File: src/rtl/uart_word_sender_pkg.sv
// Shared types, constants and helpers for the UART word sender and its
// receive-side word detector.
package uart_word_sender_pkg;

  // Message FSM states
  typedef enum logic [2:0] {
    IDLE = 3'd0,
    LOAD = 3'd1,
    SEND = 3'd2,
    GAP  = 3'd3,
    FIN  = 3'd4
  } state_t;

  // 7-segment patterns (active low) shared with the detector's HEX path
  localparam logic [7:0] SEG_H = 8'b10001001;
  localparam logic [7:0] SEG_E = 8'b10000110;
  localparam logic [7:0] SEG_L = 8'b11000111;
  localparam logic [7:0] SEG_O = 8'b10100011;

  // ASCII codes of the default message characters
  localparam logic [7:0] ASCII_H = 8'h48;
  localparam logic [7:0] ASCII_E = 8'h45;
  localparam logic [7:0] ASCII_L = 8'h4C;
  localparam logic [7:0] ASCII_O = 8'h4F;

  // Clocks per bit; integer division, so the line rate rounds slightly fast
  function automatic int baud_div(input int clk_freq, input int baud);
    return clk_freq / baud;
  endfunction

endpackage

File: src/rtl/uart_word_sender_if.sv
// Handshake and status bundle between a message requester and the word sender.
interface uart_word_sender_if;
  logic       start;
  logic       busy;
  logic       done;
  logic       TxD;
  logic [7:0] tx_byte;
  logic [3:0] byte_idx;

  modport master (output start, input busy, done, TxD, tx_byte, byte_idx);
  modport slave  (input start, output busy, done, TxD, tx_byte, byte_idx);
endinterface

File: src/rtl/uart_word_sender_tx_byte.sv
// Single 8N1 frame serializer: start bit, eight data bits LSB first, stop bit.
// Every bit lasts exactly DIV clocks because the baud counter restarts on
// each byte_go rather than free-running.
module uart_tx_byte
  import uart_word_sender_pkg::*;
#(
  parameter int CLK_FREQ = 50_000_000,
  parameter int BAUD     = 115_200
) (
  input  logic       clk,
  input  logic       rst,
  input  logic       byte_go,
  input  logic [7:0] din,
  output logic       TxD,
  output logic       frame_done,
  output logic       tx_active
);

  localparam int DIV = baud_div(CLK_FREQ, BAUD);
  localparam int CW  = (DIV > 2) ? $clog2(DIV) : 1;
  localparam logic [CW-1:0] BAUD_LAST = CW'(DIV - 1);

  logic [CW-1:0] baud_cnt;
  logic [3:0]    bit_cnt;
  logic [8:0]    shreg;

  // Last clock of the stop bit; the message FSM advances on this edge
  assign frame_done = tx_active && (bit_cnt == 4'd9) && (baud_cnt == BAUD_LAST);

  // Load the frame, then shift one bit out every DIV clocks; line held at mark otherwise
  always_ff @(posedge clk or negedge rst) begin
    if (!rst) begin
      TxD       <= 1'b1;
      baud_cnt  <= '0;
      bit_cnt   <= '0;
      shreg     <= '1;
      tx_active <= 1'b0;
    end else if (byte_go) begin
      TxD       <= 1'b0;
      shreg     <= {1'b1, din};
      baud_cnt  <= '0;
      bit_cnt   <= '0;
      tx_active <= 1'b1;
    end else if (tx_active) begin
      if (baud_cnt == BAUD_LAST) begin
        baud_cnt <= '0;
        if (bit_cnt == 4'd9) begin
          tx_active <= 1'b0;
          TxD       <= 1'b1;
        end else begin
          TxD     <= shreg[0];
          shreg   <= {1'b1, shreg[8:1]};
          bit_cnt <= bit_cnt + 4'd1;
        end
      end else begin
        baud_cnt <= baud_cnt + 1'b1;
      end
    end
  end

endmodule

File: src/rtl/uart_word_sender.sv
// Sends a fixed MSG_LEN-byte message as back-to-back 8N1 frames on one start
// pulse, with optional mark gaps between frames, plus busy/done and the
// current byte/index for the HEX display.
module uart_word_sender
  import uart_word_sender_pkg::*;
#(
  parameter int                   CLK_FREQ = 50_000_000,
  parameter int                   BAUD     = 115_200,
  parameter int                   MSG_LEN  = 5,
  parameter logic [8*MSG_LEN-1:0] MSG      = "HELLO",
  parameter int                   GAP_BITS = 0
) (
  input logic              clk,
  input logic              rst,
  uart_word_sender_if.slave bus
);

  localparam int DIV     = baud_div(CLK_FREQ, BAUD);
  localparam int GAP_CYC = (GAP_BITS > 0) ? GAP_BITS * DIV : 1;
  localparam int GW      = (GAP_CYC > 1) ? $clog2(GAP_CYC) : 1;
  localparam logic [GW-1:0] GAP_LAST = GW'(GAP_CYC - 1);
  localparam logic [3:0]    LAST_IDX = 4'(MSG_LEN - 1);

  state_t        state;
  logic          armed;
  logic          byte_go;
  logic          busy_q;
  logic          done_q;
  logic [7:0]    tx_byte_q;
  logic [3:0]    byte_idx_q;
  logic [GW-1:0] gap_cnt;
  logic          frame_done;
  logic          tx_active;
  logic          txd_line;

  // First message byte sits in the top bits of the packed string
  function automatic logic [7:0] msg_byte(input logic [3:0] idx);
    return MSG[8*(MSG_LEN - 1 - int'(idx)) +: 8];
  endfunction

  uart_tx_byte #(
    .CLK_FREQ(CLK_FREQ),
    .BAUD    (BAUD)
  ) u_tx (
    .clk       (clk),
    .rst       (rst),
    .byte_go   (byte_go),
    .din       (tx_byte_q),
    .TxD       (txd_line),
    .frame_done(frame_done),
    .tx_active (tx_active)
  );

  assign bus.TxD      = txd_line;
  assign bus.busy     = busy_q;
  assign bus.done     = done_q;
  assign bus.tx_byte  = tx_byte_q;
  assign bus.byte_idx = byte_idx_q;

  // Message sequencer; byte_go and tx_byte are set on entry to LOAD so the
  // shifter latches the new byte on the clock that leaves LOAD
  always_ff @(posedge clk or negedge rst) begin
    if (!rst) begin
      state      <= IDLE;
      armed      <= 1'b0;
      byte_go    <= 1'b0;
      busy_q     <= 1'b0;
      done_q     <= 1'b0;
      tx_byte_q  <= '0;
      byte_idx_q <= '0;
      gap_cnt    <= '0;
    end else begin
      armed   <= 1'b1;
      byte_go <= 1'b0;
      done_q  <= 1'b0;
      case (state)
        IDLE: begin
          if (bus.start && armed && !tx_active) begin
            state      <= LOAD;
            byte_idx_q <= 4'd0;
            tx_byte_q  <= msg_byte(4'd0);
            byte_go    <= 1'b1;
            busy_q     <= 1'b1;
          end
        end
        LOAD: begin
          state <= SEND;
        end
        SEND: begin
          if (frame_done) begin
            if (byte_idx_q == LAST_IDX) begin
              state  <= FIN;
              busy_q <= 1'b0;
              done_q <= 1'b1;
            end else if (GAP_BITS > 0) begin
              state   <= GAP;
              gap_cnt <= '0;
            end else begin
              state      <= LOAD;
              byte_idx_q <= byte_idx_q + 4'd1;
              tx_byte_q  <= msg_byte(byte_idx_q + 4'd1);
              byte_go    <= 1'b1;
            end
          end
        end
        GAP: begin
          if (gap_cnt == GAP_LAST) begin
            state      <= LOAD;
            byte_idx_q <= byte_idx_q + 4'd1;
            tx_byte_q  <= msg_byte(byte_idx_q + 4'd1);
            byte_go    <= 1'b1;
          end else begin
            gap_cnt <= gap_cnt + 1'b1;
          end
        end
        FIN: begin
          state      <= IDLE;
          tx_byte_q  <= '0;
          byte_idx_q <= '0;
        end
        default: begin
          state <= IDLE;
        end
      endcase
    end
  end

endmodule

File: src/flat_wrapper.sv
// flat-port wrapper written by rule: the top's interface ports become plain ports
module uart_word_sender_flat import uart_word_sender_pkg::*;
#(
  parameter int                   CLK_FREQ = 50_000_000,
  parameter int                   BAUD     = 115_200,
  parameter int                   MSG_LEN  = 5,
  parameter logic [8*MSG_LEN-1:0] MSG      = "     ",
  parameter int                   GAP_BITS = 0
)
  (clk, rst, bus_start, bus_busy, bus_done, bus_TxD, bus_tx_byte, bus_byte_idx);
  uart_word_sender_if bus_i ();
  input logic clk;
  input logic rst;
  input wire logic [$bits(bus_i.start)-1:0] bus_start;
  output wire logic [$bits(bus_i.busy)-1:0] bus_busy;
  output wire logic [$bits(bus_i.done)-1:0] bus_done;
  output wire logic [$bits(bus_i.TxD)-1:0] bus_TxD;
  output wire logic [$bits(bus_i.tx_byte)-1:0] bus_tx_byte;
  output wire logic [$bits(bus_i.byte_idx)-1:0] bus_byte_idx;
  assign bus_i.start = bus_start;
  assign bus_busy = bus_i.busy;
  assign bus_done = bus_i.done;
  assign bus_TxD = bus_i.TxD;
  assign bus_tx_byte = bus_i.tx_byte;
  assign bus_byte_idx = bus_i.byte_idx;
  uart_word_sender #(.CLK_FREQ(CLK_FREQ), .BAUD(BAUD), .MSG_LEN(MSG_LEN), .MSG(MSG), .GAP_BITS(GAP_BITS)) u_core (.clk(clk), .rst(rst), .bus(bus_i));
endmodule
File: config.mk
export PLATFORM = ihp-sg13g2
export DESIGN_NAME = uart_word_sender_flat
export DESIGN_NICKNAME = d
export VERILOG_FILES = /design/src/rtl/uart_word_sender_pkg.sv /design/src/rtl/uart_word_sender_if.sv /design/src/rtl/uart_word_sender_tx_byte.sv /design/src/rtl/uart_word_sender.sv /design/src/flat_wrapper.sv
export SDC_FILE = /design/constraint.sdc
export NUM_CORES = 1
export LEC_CHECK = 0
export BUFFER_PORTS_ARGS = -buffer_cell sg13g2_buf_2
export CORE_UTILIZATION = 28
export CTS_BUF_LIST = sg13g2_buf_4 sg13g2_buf_8
export DETAILED_ROUTE_END_ITERATION = 8
export PLACE_DENSITY = 0.48
export SYNTH_ARGS = -nofsm -noshare
export SYNTH_HDL_FRONTEND = slang
export SYNTH_SLANG_ARGS = --single-unit
File: constraint.sdc
create_clock -name clk -period 3.6 [get_ports clk]
set_input_delay 0.72 -clock clk [delete_from_list [all_inputs] [get_ports clk]]
set_output_delay 0.72 -clock clk [all_outputs]
set_load 0.01 [all_outputs]
### Word-level counts from Yosys, hierarchy flattened

Index checks and enable logic that the tools add are counted.

| word-level totals | value |
|---|---|
| register bits after elaboration | 44 |
| output and inout port bits | 15 |

| cells by class | value |
|---|---|
| shift operators | 1 |
| multiplexer cells | 47 |
| reductions and logical operators | 15 |
| add/sub/neg operators | 5 |
| equality and inequality tests | 13 |

Operators by type and width:

| cell | count |
|---|---|
| 9-bit 2-to-1 mux | 7 |
| 40-bit by 32-bit variable part select with 8-bit output, first input constant | 1 |
| 4-bit 2-to-1 mux | 8 |
| 8-bit 2-to-1 mux | 4 |
| 8-bit one-hot mux with 4 select lines | 1 |
| 1-bit 2-to-1 mux | 19 |
| 4-bit one-hot mux with 4 select lines | 1 |
| 3-bit 2-to-1 mux | 4 |
| 3-bit one-hot mux with 4 select lines | 1 |
| 9-bit by 1-bit adder with 9-bit output, second input constant | 1 |
| 9-bit equality test, second input constant | 1 |
| 4-bit by 1-bit adder with 4-bit output, second input constant | 2 |
| 2-bit by 1-bit inequality test with 1-bit output, second input constant | 4 |
| 3-bit by 2-bit equality test with 1-bit output, second input constant | 2 |
| 3-bit AND reduction | 2 |
| 2-bit nonzero test | 3 |
| 5-bit AND reduction | 1 |
| 3-bit by 4-bit subtractor with 5-bit output, first input constant | 1 |
| 4-bit by 3-bit equality test with 1-bit output, second input constant | 1 |
| 4-bit equality test, second input constant | 1 |
| 1-bit logical AND | 4 |
| 2-bit inequality test, second input constant | 2 |
| 4-bit AND reduction | 1 |
| 4-bit nonzero test | 1 |
| 8 further kinds | 8 |

### Longest topological paths before layout

Gate-level depths: netlist (run 1).

| depth | value |
|---|---|
| depth after elaboration | 6 |
| gate-level depth with buffers | 6 |

### Modules after synthesis

From an unflattened synthesis (run 1), not the netlist that was laid out.

| unflattened totals | value |
|---|---|
| cells, all modules | 206 |
| area, all modules | 3456.4 um^2 |

Modules (own cells, without submodules):

| module | cells each | instances | sequential area each (um^2) | area an instance (um^2) |
|---|---|---|---|---|
| uart_tx_byte | 127 | 1 | 1126.7 | 2222.6 |
| uart_word_sender | 79 | 1 | 587.9 | 1233.7 |

### Worst setup path after synthesis (run 1)

Ideal clock, no wire load.

| timing | value |
|---|---|
| kind | in2reg |
| start | input bus_start |
| end | register u_core.tx_byte_q[5] (netlist: u_core.bus.tx_byte[5]) |
| setup slack | 2.294 ns |
| stages on the path | 4 |
| arrival time | 1.184 ns |
| setup time | 0.122 ns |
| cells stage by stage | nand3b_1 > a21oi_1 > a221oi_1 > mux2_1 |

| on the way | value |
|---|---|
| longest elaborated chain between the ends | 4 |

RTL lines:

| element | line | text |
|---|---|---|
| start, declared | flat_wrapper.sv:14 | `input wire logic [$bits(bus_i.start)-1:0] bus_start;` |
| 1-bit logical AND (2 in a row) | uart_word_sender.sv:78 | `if (bus.start && armed && !tx_active) begin` |
| 2-bit by 1-bit inequality test with 1-bit output (no line) | - |  |
| 5-bit AND reduction (no line) | - |  |
| end signal, assigned | uart_word_sender.sv:81 | `tx_byte_q <= msg_byte(4'd0);` |
| end signal, assigned | uart_word_sender.sv:101 | `tx_byte_q <= msg_byte(byte_idx_q + 4'd1);` |
| end signal, assigned | uart_word_sender.sv:110 | `tx_byte_q <= msg_byte(byte_idx_q + 4'd1);` |
| end, declared | uart_word_sender.sv:29 | `logic [7:0] tx_byte_q;` |

No other way between the ends.
A chain may end at the register's enable or synchronous reset.

### Final worst setup path (run 1)

| timing | value |
|---|---|
| start | register u_core.u_tx.baud_cnt[7] |
| end | register u_core.u_tx.shreg[0] |

| on the way | value |
|---|---|
| longest elaborated chain between the ends | 3 |

RTL lines:

| element | line | text |
|---|---|---|
| start, declared | uart_word_sender_tx_byte.sv:23 | `logic [CW-1:0] baud_cnt;` |
| start signal, assigned | uart_word_sender_tx_byte.sv:56 | `baud_cnt <= baud_cnt + 1'b1;` |
| 9-bit equality test | uart_word_sender_tx_byte.sv:45 | `if (baud_cnt == BAUD_LAST) begin` |
| 2-bit nonzero test (no line) | - |  |
| 3-bit AND reduction (no line) | - |  |
| end signal, assigned | uart_word_sender_tx_byte.sv:40 | `shreg <= {1'b1, din};` |
| end signal, assigned | uart_word_sender_tx_byte.sv:52 | `shreg <= {1'b1, shreg[8:1]};` |
| end, declared | uart_word_sender_tx_byte.sv:25 | `logic [8:0] shreg;` |

No other way between the ends.

==> key figures, run 1 <==
Critical path
  • CP Data Arrival Time: between 1.5 and 2 ns
  • Crit-path most repeated cell: buf_1
  • WP buf/inv: 2
  • Cell Chain, Critical Path: nand4_1, nor4_2, nor2b_2, buf_1, buf_1, nand2b_1, nand3_1
  • Critical path class: register to register
  • CP peak stage delay: 0.30 ns
  • Crit start category: register
  • Worst Path Required: ~3.7 ns
  • Crit-path leading delay family: simple AND/OR/NAND/NOR gates
  • CP Max Fanout: 8
  • Slowest-stage cell, CP: nor4_2
  • CP Capture Type: register

Synthesis
  • #FFs+latches synth: 35
  • Most common cell in the netlist: dfrbpq_1
  • Area contributors post-synth: dfrbpq_1, nor2_1, xnor2_1
  • Mux contribution to synthesized area: approximately 3.6%
  • Yosys warnings: 1
  • Xor and xnor area share after synthesis: under 10%
  • Register area share after synthesis: between 50% and 60%
  • Post-synthesis simple-gate area fraction: about 25%
  • Netlist cell types: 33
  • Main combinational cell family by area after synthesis: simple AND/OR/NAND/NOR gates
  • Prevailing post-synth register cell: dfrbpq_1
  • Most area-hungry cell type in the Yosys netlist: dfrbpq_1
  • Avg Cell Area, Syn: 17.7 um^2
  • Post-synth top cells: dfrbpq_1, nor2_1, nand2_1, nand2b_1, nand3_1
  • Post-Syn Instances: 176
  • Post-synth top area share: between 50 and 60%
  • Complex-gate fraction of the synthesized area: between 4 and 5%
  • Mapped Area: 3110 um^2

Power and ir drop
  • Pwr per Cell Area: ~340 nW/um^2
  • Leakage: around 460 nW
  • Seq pwr share: 64.9%
  • IR drop worst, VDD: approximately 3.7 mV
  • Pint: between 800 and 900 uW
  • Psw: between 200 and 300 uW
  • Combinational Power Share: about a fifth
  • Sw Ratio: a little under a quarter
  • Clock power frac: between 15 and 20%
  • Total power: roughly 1.2 mW

GRT
  • Metal4 Track Usage GR: less than 1%
  • Overflow after GRT: 0
  • Total Routing Usage GR: under 10%
  • Wire length of the first global-routing pass: 8050 um
  • Metal3 Usage GRT: approximately 6.6%
  • Layer carrying the most global-route usage: Metal2
  • Initial antenna violation count: 0
  • Metal2 usage: approximately 8.8%
  • Largest net degree at the start of global routing: 9
  • Vias in the first global route: about 1300

Timing
  • Max-fanout violation count: 0
  • RSZ-0062 raised after global routing: false
  • Min Tclk post-route: about 1.6 ns
  • Worst clock skew: 0.00777 ns
  • Slew @ Worst Pin: ~0.38 ns
  • Final Hold Vio Count: 0
  • Final critical-path share of the clock period: 43.6%
  • Final max-slew violation count: 0
  • Final setup fails: 0
  • TNS Setup: 0 ns
  • Max frequency: approximately 640 MHz
  • Slew headroom: 85.0%

Routing
  • Total Wirelength: 4900 um
  • Routed vias/inst: 5.84
  • DR WL/cell: around 24 um
  • DR vias: between 1000 and 1500
  • # DRC: 0
  • Detail Route Antenna Nets: 0
  • DR iter-0 viols: between 60 and 70
  • Drt first pass iters: 4

CTS
  • Reg clk slew, reported paths: ~0.040 ns
  • Max Root-Sink Buffers: 2
  • Total clock sinks: 35
  • CTS tree: built
  • Hold-fix buffers at CTS: 0
  • H-Tree Depth: 3
  • Clock latency at the later pin of the worst-skew pair: 0.23 ns
  • # resized after CTS: 0
  • Clk root buf: buf_4
  • Setup Fix Bufs, Post-CTS: 0
  • CTS Buf Count: 9

Layout
  • Area of the multi-input gates: between 1000 and 1500 um^2
  • Share of layout cells above drive strength 1: 11.3%
  • Final cell count without fillers: about 200
  • Syn-to-layout area delta: 8.40%
  • # diodes: 0
  • Layout filler cell count: 749
  • Register area: between 1500 and 2000 um^2
  • Final net count: between 200 and 250

Flow run
  • Max-cap violation count: 0

Floorplanning
  • Die area: 19700 um^2
  • Core ar.: ~11000 um^2
  • Tapcells: 0
  • Die width: 140 um
  • Row cnt: 27
  • Height of the die: ~140 um
  • Starting Density: ~29%
  • # IOs: 18

Place
  • Port Buf Inserts: 10
  • DP Wirelength: about 3600 um
  • Gpl congestion: between 0.4 and 0.5
  • Placed cell count: 190

Status
  • Status: completed

Min path
  • Worst hold-check path type: register to register
-- state kept, by name, indices dropped and copies added, names as in the netlist --
signal                 cells
u_core.bus.byte_idx        4
u_core.bus.busy            1
u_core.armed               1
u_core.state               3
u_core.bus.tx_byte         1
u_core.u_tx.tx_active      1
u_core.u_tx.baud_cnt       9
u_core.u_tx.TxD            1
u_core.u_tx.bit_cnt        4
u_core.u_tx.shreg          8
u_core.bus.done            1
u_core.byte_go             1
-- final timing paths --
path                                   endpoint  slack [ns]  cells past startpoint               startpoint
max reg2reg                u_core.u_tx.shreg[0]        2.03                      7  u_core.u_tx.baud_cnt[7]
max in group asynchronous          u_core.armed        2.31                      3                      rst
min reg2reg                     u_core.state[1]        0.30                      1          u_core.state[2]
min in group asynchronous  u_core.u_tx.shreg[0]        0.73                      1                      rst
max                        u_core.u_tx.shreg[0]        2.03                      7  u_core.u_tx.baud_cnt[7]
min                             u_core.state[1]        0.30                      1          u_core.state[2]
-- per-layer routing --
metal / part of all wire [%] / wire length, um / vias to the layer above
Metal5: 0 / 0 / -
Metal4: 0.75 / 37 / 0
Metal3: 47 / 2300 / 6
Metal2: 52 / 2570 / 527
Metal1: - / - / 659
-- logic make-up after synthesis --
| group | Yosys count |
|---|---|
| simple gates | 86 |
| flops | 35 |
| buf+inv | 20 |
| compound gates | 14 |
| xor+xnor | 13 |
| mux | 6 |
| other cells | 2 |
-- layout make-up --
type | instances | area share (%)
inverter | 10 | 1.61
sequential | 35 | 50.8
clock buffer | 9 | 3.87
timing repair buffer | 18 | 4.41
tie | 8 | 1.72
clock inverter | 5 | 0.807
multi-input combinational | 119 | 36.7
-- power by group through the flow --
| stage | clock network [mW] | logic [mW] | registers (mW) |
|---|---|---|---|
| 4_1_cts | 0.195 | 0.221 | 0.750 |
| 6_report | 0.189 | 0.217 | 0.749 |
| 3_5_place_dp | 0 | 0.219 | 0.756 |
| 3_3_place_gp | 0 | 0.220 | 0.758 |
| 5_1_grt | 0.211 | 0.250 | 0.763 |
| 2_1_floorplan | 0 | 0.153 | 0.744 |
-- layout by cell type, fill, tap and decap left out, types with 4 or more instances in the layout --
cell	netlist	layout
dfrbpq_1	35	35
nor2_1	23	23
inv_1	10	15
nand2b_1	11	11
nand2_1	11	11
nand3_1	11	11
buf_2	0	10
buf_4	0	9
buf_1	9	8
xnor2_1	7	7
tielo	1	7
nand4_1	6	6
xor2_1	6	6
o21ai_1	5	5
mux2_1	5	5
a21oi_1	4	4
-- stage by stage --
| stage | hold slack [ns] | setup slack [ns] | util (%) | cell area (um^2) |
|---|---|---|---|---|
| finish | 0.303 | 2.03 | 31.4 | 3370 |
| global route | 0.321 | 1.87 | 31.4 | 3370 |
| CTS | 0.301 | 2.02 | 31.4 | 3370 |
| detailed placement | 0.289 | 2.02 | 30.0 | 3220 |
| global placement | 0.284 | 2.01 | 30.0 | 3220 |
| floorplan | 0.256 | 2.29 | - | 3160 |
No activity file was read; power rests on OpenSTA's default activity.
==> inputs of run 2 (changes only) <==
--- a/config.mk
+++ b/config.mk
@@ -9,7 +9,7 @@
 export CORE_UTILIZATION = 28
 export CTS_BUF_LIST = sg13g2_buf_4 sg13g2_buf_8
 export DETAILED_ROUTE_END_ITERATION = 8
-export PLACE_DENSITY = 0.48
+export PLACE_DENSITY = 0.5
 export SYNTH_ARGS = -nofsm -noshare
 export SYNTH_HDL_FRONTEND = slang
 export SYNTH_SLANG_ARGS = --single-unit
==> constraint.sdc (replaced) <==
create_clock -name clk -period 1.4 [get_ports clk]
set_input_delay 0.28 -clock clk [delete_from_list [all_inputs] [get_ports clk]]
set_output_delay 0.28 -clock clk [all_outputs]
set_load 0.01 [all_outputs]
==> key figures, run 2 (synthesis gave the netlist of run 1 again) <==
Status
  • Status: completed

Floorplanning
  • Die width: 140 um
  • Starting Density: around 29%
  • Tapcells: 0
  • Height of the die: ~140 um
  • Core ar.: 10700 um^2
  • Row cnt: 27
  • Die area: 19700 um^2
  • # IOs: 18

GRT
  • Largest net degree at the start of global routing: 9
  • Overflow after GRT: 0
  • Wire length of the first global-routing pass: 8160 um
  • Initial antenna violation count: 0
  • Total Routing Usage GR: 3.83%
  • Vias in the first global route: around 1400

Layout
  • Final net count: ~210
  • Layout filler cell count: roughly 720
  • Most common cell after layout, fill and taps aside: dfrbpq_1
  • Most frequent cells in the layout: dfrbpq_1, nor2_1, buf_1
  • # diodes: 0
  • Share of layout cells above drive strength 1: between 10% and 20%
  • Syn-to-layout area delta: 11.0%
  • Final Util: 32.2%
  • Largest register FFs: 9
  • Most flops, register: u_core.u_tx.baud_cnt
  • Top Registers: u_core.u_tx.baud_cnt: 9 flops, u_core.u_tx.shreg: 8 flops

Timing
  • Worst hold margin: between 0.2 and 0.3 ns
  • Min Tclk post-route: between 1 and 1.5 ns
  • Worst clock skew: 0.00345 ns
  • Slew @ Worst Pin: about 0.28 ns
  • Final setup fails: 0
  • Max-fanout violation count: 0
  • Post-route setup slack: ~0.14 ns
  • TNS Setup: 0 ns
  • Max frequency: slightly below 800 MHz
  • RSZ-0062 raised after global routing: false
  • Final Hold Vio Count: 0
  • Final critical-path share of the clock period: between 80% and 90%
  • Final max-slew violation count: 0
  • Slew headroom: about nine tenths

Critical path
  • R2R Setup Slk: about 0.14 ns
  • CP Capture Type: register
  • Critical path class: register to register
  • CP Max Fanout: 5
  • Crit start category: register
  • CP Data Arrival Time: around 1.4 ns
  • Worst Path Required: around 1.5 ns

Routing
  • Metal2 wire length: 2560 um
  • # DRC: 0
  • DR iter-0 viols: 45
  • Total Wirelength: a little under 5000 um
  • Metal3 WL: 2280 um
  • DR top layer: Metal4
  • Routed vias/inst: between 5 and 6
  • DR WL/cell: between 20 and 25 um
  • Detail Route Antenna Nets: 0
  • DR vias: 1262
  • Drt first pass iters: 4
  • Metal4 Wirelength: roughly 65 um

Flow run
  • Max-cap violation count: 0

Power and ir drop
  • Combinational Power Share: between 20% and 30%
  • IR drop worst, VDD: slightly above 3 mV
  • Clock power frac: 16.5%
  • Pint: about 2.3 mW
  • Pwr per Cell Area: a little under 900 nW/um^2
  • Seq pwr share: between 60% and 70%
  • Sw Ratio: between 20% and 30%
  • Leakage: 465 nW
  • Psw: approximately 710 uW

CTS
  • Clock latency at the later pin of the worst-skew pair: ~0.23 ns
  • Reg clk slew, reported paths: about 0.040 ns
  • CTS tree: built
  • Max Root-Sink Buffers: 2
  • CTS Buf Count: 9
  • # resized after CTS: 0
  • Clk root buf: buf_4
  • H-Tree Depth: 3
  • Total clock sinks: 35

Min path
  • Worst hold-check path type: input port to asynchronous set/reset pin

Place
  • Pre-CTS setup slack: around 0.096 ns
  • DP Wirelength: approximately 3600 um
  • Port Buf Inserts: 10
  • Gpl congestion: between 0.4 and 0.5
==> run 2: area by class of cell <==
type | count | area, um^2 | area share [%]
Multi-Input combinational cell | 119 | 1240 | 35.9
Clock inverter | 5 | 27.2 | 0.788
Sequential cell | 35 | 1710 | 49.6
Clock buffer | 9 | 131 | 3.78
Timing Repair Buffer | 27 | 230 | 6.67
Tie cell | 8 | 58.1 | 1.68
Inverter | 10 | 54.4 | 1.58
==> run 2: per-stage QoR <==
step | total power, mW | std cells | area, um^2
3_3_place_gp | 2.53 | 197 | 3270
4_1_cts | 3.02 | 211 | 3420
5_1_grt | 3.17 | 213 | 3450
3_5_place_dp | 2.52 | 197 | 3270
2_1_floorplan | 2.31 | 182 | 3160
6_report | 2.99 | 213 | 3450
==> run 2: power groups by stage <==
stage	clock network [mW]	registers [mW]	logic [mW]
CTS	0.505	1.90	0.615
global route	0.550	1.92	0.695
global placement	0	1.92	0.613
finish	0.494	1.90	0.606
detailed placement	0	1.92	0.606
floorplan	0	1.91	0.393
==> run 2: timing repair <==
item,CTS,global route
hold buffers,0,0
setup endpoints to repair,0,4
setup buffers,0,2
hold endpoints to repair,0,0
==> run 2: path summary, 6_finish.rpt <==
check	from	endpoint	cells past startpoint
worst max-delay path	u_core.u_tx.baud_cnt[7]	u_core.bus.byte_idx[0]	6
worst min register to register	u_core.state[2]	u_core.state[1]	1
max in group asynchronous	rst	u_core.bus.byte_idx[3]	2
worst min-delay path	rst	u_core.u_tx.shreg[7]	1
min in group clk	u_core.state[2]	u_core.state[1]	1
worst max register to register	u_core.u_tx.baud_cnt[7]	u_core.bus.byte_idx[0]	6
==> run 2: routing by layer <==
metal   global-route usage (%)  vias to the layer above
Metal5                       0                        -
Metal4                       0                        0
Metal3                    6.21                       10
Metal2                    9.48                      572
Metal1                       -                      680
==> run 2: critical path, stage by stage (launching register included) <==
cell      delay [ns]
dfrbpq_1        0.20
nand4_1         0.22
nor4_2          0.18
buf_1           0.16
nand3b_1        0.12
a21oi_1         0.14
mux2_1          0.13
==> inputs of run 3 (changes only) <==
--- a/config.mk
+++ b/config.mk
@@ -9,7 +9,9 @@
 export CORE_UTILIZATION = 28
 export CTS_BUF_LIST = sg13g2_buf_4 sg13g2_buf_8
 export DETAILED_ROUTE_END_ITERATION = 8
-export PLACE_DENSITY = 0.5
+export PLACE_DENSITY = 0.49
+export SKIP_LAST_GASP = 1
 export SYNTH_ARGS = -nofsm -noshare
 export SYNTH_HDL_FRONTEND = slang
+export SYNTH_HIERARCHICAL = 1
 export SYNTH_SLANG_ARGS = --single-unit
==> key figures, run 3 <==
GRT
  • Initial antenna violation count: 0
  • Largest net degree at the start of global routing: 9
  • Vias in the first global route: ~1500
  • Wire length of the first global-routing pass: ~9400 um
  • Overflow after GRT: 0
  • Total Routing Usage GR: between 3 and 4%

Synthesis
  • Post-Syn Instances: approximately 200
  • Avg Cell Area, Syn: approximately 17 um^2
  • Area contributors post-synth: dfrbpq_1, a21oi_1, mux2_1
  • #FFs+latches synth: 35
  • Mapped Area: about 3500 um^2
  • Most common cell in the netlist: dfrbpq_1
  • Prevailing post-synth register cell: dfrbpq_1
  • Post-synth top area share: between 40% and 50%
  • Yosys warnings: 5
  • Register area share after synthesis: roughly 50%
  • Most area-hungry cell type in the Yosys netlist: dfrbpq_1
  • Post-synth top cells: dfrbpq_1, nor2_1, a21oi_1
  • Netlist cell types: 34

Timing
  • Worst clock skew: approximately 0.0094 ns
  • Final max-slew violation count: 0
  • Max-fanout violation count: 0
  • Final Hold Vio Count: 0
  • Final setup fails: 0
  • TNS Setup: 0 ns
  • Max frequency: a little under 800 MHz
  • Post-route setup slack: roughly 0.11 ns
  • Slew headroom: about 88%
  • Slew @ Worst Pin: slightly below 0.3 ns
  • Min Tclk post-route: 1.29 ns
  • Final critical-path share of the clock period: between 90% and 100%

Power and ir drop
  • Clock power frac: 27.4%
  • Pint: between 1.5 and 2 mW
  • Sw Ratio: between 10% and 20%
  • Total power: ~1.9 mW
  • IR drop worst, VDD: 3.22 mV
  • Seq pwr share: 70.8%
  • Pwr per Cell Area: just under 500 nW/um^2
  • Leakage: 527 nW
  • Combinational Power Share: between 1.5 and 2%
  • Psw: a little under 300 uW

Critical path
  • CP peak stage delay: between 0.2 and 0.25 ns
  • Critical path class: register to register
  • CP Data Arrival Time: between 1 and 1.5 ns
  • Crit start category: register
  • Slowest-stage cell, CP: dfrbpq_1
  • Cell Chain, Critical Path: and2_2, and3_1, and2_1, nor2b_2, inv_1, a21o_1, a21oi_2, mux2_1
  • CP Max Fanout: 4
  • CP Capture Type: register
  • Worst Path Required: roughly 1.5 ns

Routing
  • DR WL/cell: between 20 and 25 um
  • Routed vias/inst: between 6 and 7
  • DR vias: between 1500 and 2000
  • Drt first pass iters: 4
  • # DRC: 0
  • Detail Route Antenna Nets: 0
  • Total Wirelength: around 5700 um
  • DR iter-0 viols: 80

Floorplanning
  • Die width: 146 um
  • Row cnt: 29
  • Starting Density: between 20% and 30%
  • Core ar.: between 10000 and 15000 um^2
  • Height of the die: about 150 um
  • Die area: approximately 21000 um^2
  • Tapcells: 0
  • # IOs: 18

CTS
  • Hold-fix buffers at CTS: 0
  • Total clock sinks: 35
  • Clk root buf: buf_4
  • H-Tree Depth: 3
  • Reg clk slew, reported paths: ~0.050 ns
  • CTS Buf Count: 9
  • Max Root-Sink Buffers: 2
  • CTS tree: built
  • Clock latency at the later pin of the worst-skew pair: about 0.23 ns

Min path
  • Worst hold-check path type: input port to asynchronous set/reset pin

Layout
  • # diodes: 0
  • Largest register FFs: 9
  • Final cell count without fillers: between 200 and 300
  • Share of layout cells above drive strength 1: 12.3%
  • Most frequent cells in the layout: dfrbpq_1, buf_1, nor2_1
  • Top Registers: u_core/u_tx/baud_cnt: 9 flops, u_core/u_tx/shreg: 8 flops
  • Most common cell after layout, fill and taps aside: dfrbpq_1
  • Syn-to-layout area delta: 10.7%
  • Most flops, register: u_core/u_tx/baud_cnt
  • Final net count: between 200 and 300

Place
  • DP Wirelength: 4230 um
  • Gpl congestion: around 0.46
  • Pre-CTS setup slack: about 0.097 ns
  • Port Buf Inserts: 10
  • Placed cell count: 237

Flow run
  • Max-cap violation count: 0

Status
  • Status: completed
-- run 3: cell count changes after synthesis, sizes merged, moves of 5 or more --
cell / change
nand2b: -8
buf: +6
nor3: +5
nand2: -6
a21oi: +20
and2: +5
o21ai: +7
-- run 3: final timing paths --
check / startpoint / endpoint / slack (ns) / cells past startpoint
setup reg to reg: u_core/u_tx/baud_cnt[7] / u_core/bus.tx_byte[5] / 0.11 / 8
hold reg to reg: u_core/u_tx/shreg[7] / u_core/u_tx/shreg[7] / 0.31 / 1
hold / removal: rst / u_core/bus.tx_byte[5] / 0.29 / 1
min in group clk: u_core/u_tx/shreg[7] / u_core/u_tx/shreg[7] / 0.31 / 1
setup / recovery: u_core/u_tx/baud_cnt[7] / u_core/bus.tx_byte[5] / 0.11 / 8
max in group asynchronous: rst / u_core/u_tx/bit_cnt[3] / 0.79 / 2
-- run 3: cell families (layout without fill, tap and decap cells) --
logic type,Yosys count,count (layout),share of synthesized area [%]
buf+inv,26,60,6.56
flops,35,35,49.6
simple gates,79,79,21.3
xor+xnor,9,9,3.78
compound gates,46,46,13.6
mux,9,9,4.72
other cells,2,15,0.420
-- run 3: worst max-delay path: cells and delay by family (launching register included) --
family,cells,cell delay (ns)
simple gates,4,0.49
compound gates,2,0.24
mux,1,0.17
flops,1,0.21
buf+inv,1,0.07
-- run 3: area by class of cell --
cell class	count	area (um^2)
tie	15	109
clock inverter	5	27.2
sequential	35	1710
fill	826	8280
multi-input combinational	143	1510
clock buffer	9	131
timing repair buffer	36	281
inverter	10	54.4
-- run 3: power groups by stage --
| stage | logic (mW) | registers [mW] | clock network (mW) |
|---|---|---|---|
| after floorplan | 0.0175 | 1.33 | 0 |
| after global placement | 0.0336 | 1.33 | 0 |
| final | 0.0340 | 1.31 | 0.509 |
| after CTS | 0.0341 | 1.31 | 0.529 |
| after global routing | 0.0395 | 1.31 | 0.571 |
| after detailed placement | 0.0339 | 1.33 | 0 |
-- run 3: metrics by stage --
stage / util, % / area [um^2] / hold WS, ns
3_3_place_gp: 30.1 / 3650 / 0.299
3_5_place_dp: 30.1 / 3650 / 0.304
4_1_cts: 31.5 / 3810 / 0.282
5_1_grt: 31.6 / 3830 / 0.283
6_report: 31.6 / 3830 / 0.289
2_1_floorplan: - / 3550 / 0.289
-- run 3: routing by layer --
metal / part of all wire (%) / global-route usage, % / up-vias / wire, um
Metal1: - / - / 819 / -
Metal2: 51 / 9.90 / 686 / 2930
Metal3: 46 / 6.32 / 30 / 2660
Metal4: 2.8 / 0 / 0 / 161
Metal5: 0 / 0 / - / 0
-- run 3: repair_timing --
item / CTS / global route
setup endpoints to repair: 0 / 4
setup buffers: 0 / 2
gates resized for setup: 0 / 1
endpoints found under the hold margin: 0 / 0
